`src/rtl/c_tile_drain.sv`:
```
`default_nettype none
// ============================================================================
// Module   : c_tile_drain
// Purpose  : Reads a finished C tile from the output BRAM in row-major order,
//            requantizes each accumulator (rounding right-shift and signed
//            saturation) and streams it out on a valid/ready port. A 2-entry
//            skid buffer absorbs the 1-cycle BRAM read latency.
// Options  : `define C_TILE_DRAIN_PERF_EN adds the stall_cycles counter port.
// Revision : 1.0 - initial release
// ============================================================================
module c_tile_drain #(
  parameter int N      = 8,
  parameter int ACC_W  = 32,
  parameter int OUT_W  = 8,
  parameter int ADDR_W = $clog2(N*N)
) (
  input  logic                    clk,
  input  logic                    rst,
  input  logic                    start,
  input  logic [15:0]             rows,
  input  logic [15:0]             cols,
  input  logic [4:0]              shift,
  output logic                    bram_re,
  output logic [ADDR_W-1:0]       bram_raddr,
  input  logic signed [ACC_W-1:0] bram_rdata,
  output logic                    out_valid,
  input  logic                    out_ready,
  output logic [OUT_W-1:0]        out_data,
  output logic                    out_last,
  output logic                    busy,
  output logic                    done
`ifdef C_TILE_DRAIN_PERF_EN
  ,
  output logic [31:0]             stall_cycles
`endif
);

  typedef enum logic [1:0] {
    S_IDLE  = 2'd0,
    S_RUN   = 2'd1,
    S_DRAIN = 2'd2
  } state_t;

  localparam logic [ADDR_W-1:0]     C_N_ADDR  = ADDR_W'(N);
  localparam logic [15:0]           C_N_CNT   = 16'(N);
  localparam logic signed [ACC_W:0] C_SAT_MAX = {{(ACC_W-OUT_W+2){1'b0}}, {(OUT_W-1){1'b1}}};
  localparam logic signed [ACC_W:0] C_SAT_MIN = {{(ACC_W-OUT_W+2){1'b1}}, {(OUT_W-1){1'b0}}};

  state_t              state_q;
  logic [15:0]         rows_q, cols_q, row_q, col_q;
  logic [4:0]          shift_q;
  logic [ADDR_W-1:0]   addr_q, row_base_q;
  logic                busy_q, done_q;
  logic                inflight_q, inflight_last_q;

  // skid buffer storage
  logic [OUT_W-1:0]    buf_data_q [2];
  logic                buf_last_q [2];
  logic                rd_ptr_q, wr_ptr_q;
  logic [1:0]          cnt_q;

  logic                w_hs, w_start_ok, w_last_rc, w_credit, w_issue;
  logic [15:0]         w_rows_eff, w_cols_eff;
  logic [4:0]          w_shift_eff;
  logic signed [ACC_W:0] w_ext, w_rnd, w_sum, w_y;
  logic [OUT_W-1:0]    w_q;

  assign w_hs       = out_valid && out_ready;
  assign w_start_ok = start && (state_q == S_IDLE) && !done_q;
  assign w_last_rc  = (row_q == rows_q - 16'd1) && (col_q == cols_q - 16'd1);
  // A pop this cycle frees a slot for this cycle's issue decision.
  assign w_credit   = ({1'b0, cnt_q} + {2'b00, inflight_q}) <= (3'd1 + {2'b00, w_hs});
  assign w_issue    = (state_q == S_RUN) && w_credit;

  assign w_rows_eff  = ((rows == 16'd0) || (rows > C_N_CNT)) ? C_N_CNT : rows;
  assign w_cols_eff  = ((cols == 16'd0) || (cols > C_N_CNT)) ? C_N_CNT : cols;
  assign w_shift_eff = ({27'd0, shift} >= 32'(ACC_W)) ? 5'(ACC_W - 1) : shift;

  assign bram_re    = w_issue;
  assign bram_raddr = addr_q;
  assign out_valid  = (cnt_q != 2'd0);
  assign out_data   = buf_data_q[rd_ptr_q];
  assign out_last   = buf_last_q[rd_ptr_q];
  assign busy       = busy_q;
  assign done       = done_q;

  // Requantize the read word: widen by one bit so the rounding add cannot overflow.
  always_comb begin
    w_ext = $signed({bram_rdata[ACC_W-1], bram_rdata});
    w_rnd = '0;
    if (shift_q != 5'd0) begin
      w_rnd = $signed({{ACC_W{1'b0}}, 1'b1} << (shift_q - 5'd1));
    end
    w_sum = w_ext + w_rnd;
    w_y   = w_sum >>> shift_q;
    if (w_y > C_SAT_MAX) begin
      w_q = C_SAT_MAX[OUT_W-1:0];
    end else if (w_y < C_SAT_MIN) begin
      w_q = C_SAT_MIN[OUT_W-1:0];
    end else begin
      w_q = w_y[OUT_W-1:0];
    end
  end

  // Drain FSM: sequences read addresses and generates busy/done.
  always_ff @(posedge clk) begin
    if (rst) begin
      state_q         <= S_IDLE;
      rows_q          <= 16'd0;
      cols_q          <= 16'd0;
      row_q           <= 16'd0;
      col_q           <= 16'd0;
      shift_q         <= 5'd0;
      addr_q          <= '0;
      row_base_q      <= '0;
      busy_q          <= 1'b0;
      done_q          <= 1'b0;
      inflight_q      <= 1'b0;
      inflight_last_q <= 1'b0;
    end else begin
      done_q          <= 1'b0;
      inflight_q      <= w_issue;
      inflight_last_q <= w_issue && w_last_rc;
      case (state_q)
        S_IDLE: begin
          if (w_start_ok) begin
            rows_q     <= w_rows_eff;
            cols_q     <= w_cols_eff;
            shift_q    <= w_shift_eff;
            row_q      <= 16'd0;
            col_q      <= 16'd0;
            addr_q     <= '0;
            row_base_q <= '0;
            busy_q     <= 1'b1;
            state_q    <= S_RUN;
          end
        end
        S_RUN: begin
          if (w_issue) begin
            if (w_last_rc) begin
              state_q <= S_DRAIN;
            end else if (col_q == cols_q - 16'd1) begin
              col_q      <= 16'd0;
              row_q      <= row_q + 16'd1;
              row_base_q <= row_base_q + C_N_ADDR;
              addr_q     <= row_base_q + C_N_ADDR;
            end else begin
              col_q  <= col_q + 16'd1;
              addr_q <= addr_q + ADDR_W'(1);
            end
          end
        end
        S_DRAIN: begin
          if (w_hs && out_last) begin
            state_q <= S_IDLE;
            busy_q  <= 1'b0;
            done_q  <= 1'b1;
          end
        end
        default: state_q <= S_IDLE;
      endcase
    end
  end

  // Skid buffer: write when read data returns, pop on handshake, FIFO order.
  always_ff @(posedge clk) begin
    if (rst) begin
      buf_data_q[0] <= '0;
      buf_data_q[1] <= '0;
      buf_last_q[0] <= 1'b0;
      buf_last_q[1] <= 1'b0;
      rd_ptr_q      <= 1'b0;
      wr_ptr_q      <= 1'b0;
      cnt_q         <= 2'd0;
    end else begin
      if (inflight_q) begin
        buf_data_q[wr_ptr_q] <= w_q;
        buf_last_q[wr_ptr_q] <= inflight_last_q;
        wr_ptr_q             <= ~wr_ptr_q;
      end
      if (w_hs) begin
        rd_ptr_q <= ~rd_ptr_q;
      end
      case ({inflight_q, w_hs})
        2'b10:   cnt_q <= cnt_q + 2'd1;
        2'b01:   cnt_q <= cnt_q - 2'd1;
        default: cnt_q <= cnt_q;
      endcase
    end
  end

`ifdef C_TILE_DRAIN_PERF_EN
  logic [31:0] stall_q;
  assign stall_cycles = stall_q;

  // Count backpressure cycles, saturating; cleared by an accepted start.
  always_ff @(posedge clk) begin
    if (rst) begin
      stall_q <= 32'd0;
    end else if (w_start_ok) begin
      stall_q <= 32'd0;
    end else if (out_valid && !out_ready && (stall_q != 32'hFFFF_FFFF)) begin
      stall_q <= stall_q + 32'd1;
    end
  end
`endif

endmodule
`default_nettype wire
```
`config.mk`:
```
export PLATFORM = ihp-sg13g2
export DESIGN_NAME = c_tile_drain
export DESIGN_NICKNAME = d
export VERILOG_FILES = /design/src/rtl/c_tile_drain.sv
export SDC_FILE = /design/constraint.sdc
export NUM_CORES = 1
export LEC_CHECK = 0
export ABC_CLOCK_PERIOD_IN_PS = 4650
export BUFFER_PORTS_ARGS = -buffer_cell sg13g2_buf_1
export CAP_MARGIN = 15
export CORE_MARGIN = 20
export CORE_UTILIZATION = 30
export CTS_BUF_LIST = sg13g2_buf_2 sg13g2_buf_4 sg13g2_buf_8
export CTS_CLUSTER_DIAMETER = 120
export CTS_CLUSTER_SIZE = 8
export DETAILED_ROUTE_END_ITERATION = 16
export PLACE_DENSITY = 0.57
export SETUP_SLACK_MARGIN = 0.4
export SLEW_MARGIN = 10
export SYNTH_ARGS = -nofsm -noshare
export SYNTH_HDL_FRONTEND = slang
export SYNTH_SLANG_ARGS = --single-unit
```
`constraint.sdc`:
```
create_clock -name clk -period 4.65 [get_ports clk]
set_input_delay 0.93 -clock clk [delete_from_list [all_inputs] [get_ports clk]]
set_output_delay 0.93 -clock clk [all_outputs]
set_load 0.02 [all_outputs]
```
==> summary.txt, run 1 <==
Timing
  – Final Critical Period: 3.97 ns
  – Max Slew Vio Count: 0
  – Worst Tran Pin Value: around 0.5 ns
  – Final Hold Vio Count: 0
  – RSZ-0062 raised after global routing: no
  – Final period util: 0.855
  – Worst slew margin: 0.796
  – Clock skew: 0.00928 ns
  – Endpoints failing setup: 0
  – Setup TNS: 0 ns
  – F_max: 0.252 GHz
  – Max-fanout violation count: 1

Clock network
  – Worst-path clk slew: 0.03 ns
  – Cts bufs inserted: 17
  – CTS max path bufs: 2
  – # clock sinks: 83
  – TritonCTS clock tree: built
  – Clock Latency Late Sink: around 0.23 ns
  – Clk root buf: buf_8
  – H-tree depth: 4

Floorplanning
  – Floorplan die area: around 95,000 um2
  – Initial Util: 0.304
  – Core ar.: 70,600 um2
  – Row count: 70
  – Tap cells: 0
  – Die width: 307 um
  – Chip height: 307 um
  – I/O Pins: between 90 and 100

Power and ir drop
  – Maximum vdd drop: 3.34 mV
  – Pwr/cell area: about 90 nW/um2
  – Pleak: between 3000 and 4000 nW

Worst hold path
  – Hold path cells: 2
  – Hold/Removal Path Class: reg -> reg

Outcome
  – Outcome: finished with violations
  – Failing checks: fanout limit

Finish
  – Area Overhead vs Synth: 0.702%
  – Fin util: 0.306
  – # nets final: 1,923
  – Share of cells above drive strength 1: 0.0462
  – ANT cells: 0

Synthesis
  – Most frequent cell after synthesis: nor2_1
  – Synth top area share: 0.189
  – Netlist cell types: 43
  – Mapped Area: 21,500 um2
  – Gate Count Post-Synth: 1,760
  – YS warnings: 1
  – #FFs+latches synth: 83
  – Area leader, netlist: dfrbpq_1
  – Ys flop type: dfrbpq_1
  – Synth cell count leaders: 188 x nor2_1, 142 x o21ai_1, 140 x buf_1
  – Avg Synthesized Cell Area: between 10 and 15 um2
  – Register area share after synthesis: 0.189
  – Main area contributors after synthesis: dfrbpq_1 19%, nor2_1 6.4%, o21ai_1 6.0%, a21oi_1 5.0%, buf_1 4.7%

Worst setup path
  – CP required: 4.75 ns
  – Arrival @ worst endpoint: 4.08 ns
  – Cells on worst reg2reg path: 21
  – Worst-path fanout max: 8
  – Startpoint types: flip-flop
  – Critical path, cell by cell: buf_1, buf_2, nand2b_1, buf_1, nor2_1, o21ai_1, o21ai_1, nand3_1, nand2_1, o21ai_1, buf_1, o21ai_1, xnor2_1, o21ai_1, mux4_1, nor2_1, nand4_1, o21ai_1, buf_1, nand4_1, nand3_1
  – Setup CP Type: reg -> reg
  – Worst path slowest cell: mux4_1
  – Critical Path Max Stage Delay: 0.27 ns
  – Worst setup EP type: flip-flop
  – Cell mode on critical path: o21ai_1

Global route
  – GR Overflow Total: 0
  – Total Routing Usage GR: 0.0770
  – First-pass GRT wire length: 85,700 um
  – Initial antenna violation count: 0
  – Largest net degree at the start of global routing: 17
  – Vias in the first global route: 12,300

Routing
  – Post-DRT Antenna Nets: 0
  – Routed vias/inst: 6.81
  – # DRC: 0
  – Via count: 12,700
  – Router iterations before antenna repair: 4
  – Avg WL per Cell: 30.8 um
  – DR iter-0 viols: 844
  – Final WL: 57,300 um

Place
  – Port Buffer Count: 91
  – Final GP Congestion: 0.515
  – HPWL after DPL: 47,500 um

Job
  – Max capacitance violation total: 0
[what timing repair did]
action	4_1_cts	5_1_grt
setup buffers	4	20
pin swaps	1	10
setup endpoints to repair	10	14
gates cloned	0	0
resized for setup	0	5
hold endpoints to repair	0	0
hold buffers	0	0
[placed cells by master, fill, tap and decap left out, types with 18 or more instances in the layout]
cell type	count
buf_1	235
nor2_1	188
o21ai_1	142
nand2_1	139
a21oi_1	118
nand3_1	86
dfrbpq_1	83
tiehi	83
inv_1	64
nor3_1	58
xnor2_1	57
and2_1	56
mux2_1	56
nand4_1	50
nand2b_1	48
a21o_1	45
a22oi_1	40
a221oi_1	38
nor2b_1	30
xor2_1	27
or2_1	26
nor4_1	26
nand3b_1	24
buf_8	18
[power breakdown]
group,internal (mW),switching (mW),total (mW)
combinational,0.191,0.343,0.534
sequential,0.983,0.00947,0.992
clock,0.275,0.196,0.474
[cell families (layout without fill, tap and decap cells)]
| logic type | after synthesis | count (layout) | share of synthesized area |
|---|---|---|---|
| xor gates and xnor gates | 84 | 84 | 0.0568 |
| muxes | 71 | 71 | 0.0731 |
| DFF | 83 | 83 | 0.189 |
| AOI/OAI and AO/OA | 394 | 394 | 0.190 |
| buffers and inverters | 313 | 332 | 0.143 |
| and+or+nand+nor | 814 | 814 | 0.347 |
| other | 1 | 83 | 0.000338 |
[area by class of cell]
cell class	count	area (um2)
flip-flops and latches	83	4070
clock buffers	17	401
multi-input cells	1363	14300
inverters	55	307
fillers	4930	49000
clock inverters	13	70.8
tie cells	83	602
repair buffers	247	1850
[state kept, by name (all words and copies together) (netlist names), named ones only]
signal,count
col_q,16
row_q,16
buf_last_q,2
bram_raddr,6
inflight_last_q,1
buf_data_q,16
cnt_q,2
rows_q,4
done,1
wr_ptr_q,1
inflight_q,1
shift_q,5
cols_q,4
row_base_q,3
rd_ptr_q,1
busy,1
state_q,2
[layer usage]
| metal | GRT usage | share of wire | vias to the layer above | wire (um) |
|---|---|---|---|---|
| Metal1 | - | - | 6232 | - |
| Metal2 | 0.184 | 0.48 | 5903 | 27400 |
| Metal3 | 0.127 | 0.45 | 536 | 25800 |
| Metal4 | 0.00222 | 0.069 | 11 | 3970 |
| Metal5 | 0.000764 | 0.0030 | - | 174 |
[worst paths after layout]
| kind | startpoint | end | slack, ns |
|---|---|---|---|
| worst max-delay path | shift_q[2] | buf_data_q[0][1] | 0.68 |
| worst min-delay path | inflight_last_q | buf_last_q[1] | 0.29 |
| worst max register to register | shift_q[2] | buf_data_q[0][1] | 0.68 |
| worst min register to register | inflight_last_q | buf_last_q[1] | 0.29 |
[worst max-delay path: cells and delay by family, from the launching register on]
kind / cells / cell delay, ns
flip-flops: 1 / 0.23
AO/OA/AOI/OAI: 6 / 0.96
XOR/XNOR: 1 / 0.19
multiplexers: 1 / 0.27
buffers and inverters: 5 / 1.05
AND/OR/NAND/NOR: 8 / 1.14
[through the flow]
stage / hold slack, ns / cell area, um2 / power, mW / setup WS, ns / std cells
2_1_floorplan: 0.274 / 22100 / 1.42 / 1.15 / 1842
3_3_place_gp: 0.290 / 20900 / 1.52 / 0.267 / 1807
3_5_place_dp: 0.291 / 20900 / 1.52 / 0.270 / 1807
4_1_cts: 0.294 / 21400 / 2.00 / 0.455 / 1841
5_1_grt: 0.307 / 21600 / 2.09 / 0.424 / 1861
6_report: 0.294 / 21600 / 2.00 / 0.675 / 1861
Power figures use the tool's default switching activity.
==> run 2: changes to the inputs <==
Settings changed: ABC_CLOCK_PERIOD_IN_PS 4650 to 4400.
Clock period 4.65 ns to 4.4 ns, I/O delays scaled along.
==> run 2 against run 1 <==
The run still ends with fanout limit unresolved; clock-buffer cell count unchanged; global-route usage increased by 0.096 points; sequential cell count unchanged; clock power increased by 5.5%; critical path depth decreased by 2; cell area increased by 0.79%; largest cell class unchanged; largest power group unchanged.
==> summary.txt, run 2 (same netlist as run 1, synthesis figures left out) <==
Timing
  – Final Critical Period: 3.77 ns
  – Hold Slack: 0.301 ns
  – Clock skew: 0.00393 ns
  – Endpoints failing setup: 0
  – RSZ-0062 raised after global routing: no
  – Final period util: 0.857
  – Worst Tran Pin Value: 0.481 ns
  – F_max: 0.265 GHz
  – Max-fanout violation count: 1
  – Final Hold Vio Count: 0
  – Setup TNS: 0 ns
  – Worst slew margin: 0.808
  – Setup ws final: 0.631 ns
  – Max Slew Vio Count: 0

Finish
  – Most frequent cells in the layout: 239 x buf_1, 185 x nor2_1, 142 x o21ai_1
  – Most common cell after layout, fill and taps aside: buf_1
  – Share of cells above drive strength 1: 0.0549
  – ANT cells: 0
  – Area Overhead vs Synth: 1.50%
  – # nets final: 1,938
  – Filler cells: 4,945
  – Largest registers: buf_data_q: 16 flops, col_q: 16 flops, row_q: 16 flops
  – Fin cells: 1,876

Power and ir drop
  – Switching power total: ~600 uW
  – Pleak: 3090 nW
  – Sw Ratio: 0.275
  – Logic pwr share: 0.271
  – Overall Power: ~2.1 mW
  – P_int: roughly 1.5 mW
  – Maximum vdd drop: 2.36 mV
  – Seq pwr share: 0.494
  – Clock share of power: 0.235
  – Pwr/cell area: approximately 100 nW/um2

Floorplanning
  – Row count: 70
  – Chip height: about 310 um
  – Tap cells: 0
  – Initial Util: 0.304
  – Core ar.: roughly 71,000 um2
  – I/O Pins: 92
  – Floorplan die area: around 95,000 um2
  – Die width: 307 um

Worst hold path
  – Hold/Removal Path Class: reg -> reg

Outcome
  – Outcome: finished with violations
  – Failing checks: fanout limit

Worst setup path
  – Startpoint types: primary input
  – Buf/Inv on CP: 4
  – Critical Path Max Stage Delay: 0.27 ns
  – Setup CP Type: in -> reg
  – Critical path, cell by cell: buf_1, nor2b_1, nand4_1, a221oi_1, buf_2, buf_1, a21oi_2, o21ai_1, xnor2_1, mux4_1, or2_1, nand3_1, a221oi_1, o21ai_1, nor4_1, nand3_1, o21ai_1, buf_1, nand3_1
  – Worst-path fanout max: 7
  – CP required: roughly 4.5 ns
  – Worst setup EP type: flip-flop
  – Arrival @ worst endpoint: 3.87 ns
  – Worst path slowest cell: mux4_1
  – Top delay family on crit path: simple AND/OR/NAND/NOR gates

Global route
  – Vias in the first global route: about 12,000
  – Largest net degree at the start of global routing: 17
  – First-pass GRT wire length: 86,700 um
  – Total Routing Usage GR: 0.0779
  – Initial antenna violation count: 0
  – GR Overflow Total: 0

Job
  – Max capacitance violation total: 0

Clock network
  – Clock Latency Late Sink: ~0.23 ns
  – Cts bufs inserted: 17
  – # clock sinks: 83
  – Worst-path clk slew: 0.03 ns
  – Clk root buf: buf_8
  – TritonCTS clock tree: built
  – CTS max path bufs: 2
  – H-tree depth: 4

Routing
  – Avg WL per Cell: 30.8 um
  – Router iterations before antenna repair: 5
  – # DRC: 0
  – Via count: 12,900
  – Wl on Metal2: between 20,000 and 30,000 um
  – Routed Metal3 length: 26,000 um
  – Metal4 routed WL: roughly 4300 um
  – Routed vias/inst: a little under 7
  – Final WL: slightly below 60,000 um
  – DR iter-0 viols: 965
  – Post-DRT Antenna Nets: 0

Place
  – HPWL after DPL: 47,800 um
  – Cells after DPL: approximately 1,800
  – Final GP Congestion: approximately 0.54
  – Pre-CTS worst setup slack: approximately 0.086 ns
  – Port Buffer Count: 91
[run 2: layout make-up]
class	count	area, um2	share of cell area
clock buffers	17	401	0.0184
inverters	55	307	0.0141
tie cells	83	602	0.0276
multi-input cells	1363	14400	0.659
clock inverters	13	70.8	0.00325
repair buffers	262	1990	0.0912
flip-flops and latches	83	4070	0.187
[run 2: repair_timing]
action,4_1_cts,5_1_grt
setup buffers,3,17
setup endpoints to repair,12,14
pin swaps,2,12
gates resized for setup,0,13
hold buffers,0,0
endpoints found under the hold margin,0,0
[run 2: routing by layer]
metal | global-route usage | part of all wire | vias up
Metal2 | 0.188 | 0.47 | 5985
Metal4 | 0.00186 | 0.075 | 20
Metal5 | 0.000327 | 0.0040 | -
Metal3 | 0.128 | 0.45 | 632
Metal1 | - | - | 6265
[run 2: worst min-delay path, delay by kind of cell (launching register included)]
kind	cells	cell delay, ns
flops	1	0.18
compound gates	1	0.05
simple gates	1	0.04
[run 2: power by group through the flow]
stage | sequential, mW | clock, mW | combinational (mW)
after floorplan | 1.05 | 0 | 0.445
after global placement | 1.06 | 0 | 0.552
after detailed placement | 1.06 | 0 | 0.555
after CTS | 1.05 | 0.513 | 0.558
after global routing | 1.05 | 0.543 | 0.627
final | 1.05 | 0.500 | 0.575
[run 2: path summary, 6_finish.rpt]
kind | slack, ns | cells after the start | startpoint | to
max | 0.63 | 19 | bram_rdata[1] | buf_data_q[1][1]
min | 0.30 | 2 | inflight_last_q | buf_last_q[1]
min reg2reg | 0.30 | 2 | inflight_last_q | buf_last_q[1]
max reg2reg | 0.66 | 20 | shift_q[2] | buf_data_q[1][1]
[run 2: through the flow]
stage | util | area [um2]
6_report | 0.309 | 21800
5_1_grt | 0.309 | 21800
4_1_cts | 0.306 | 21600
3_5_place_dp | 0.299 | 21100
3_3_place_gp | 0.299 | 21100
2_1_floorplan | - | 22100
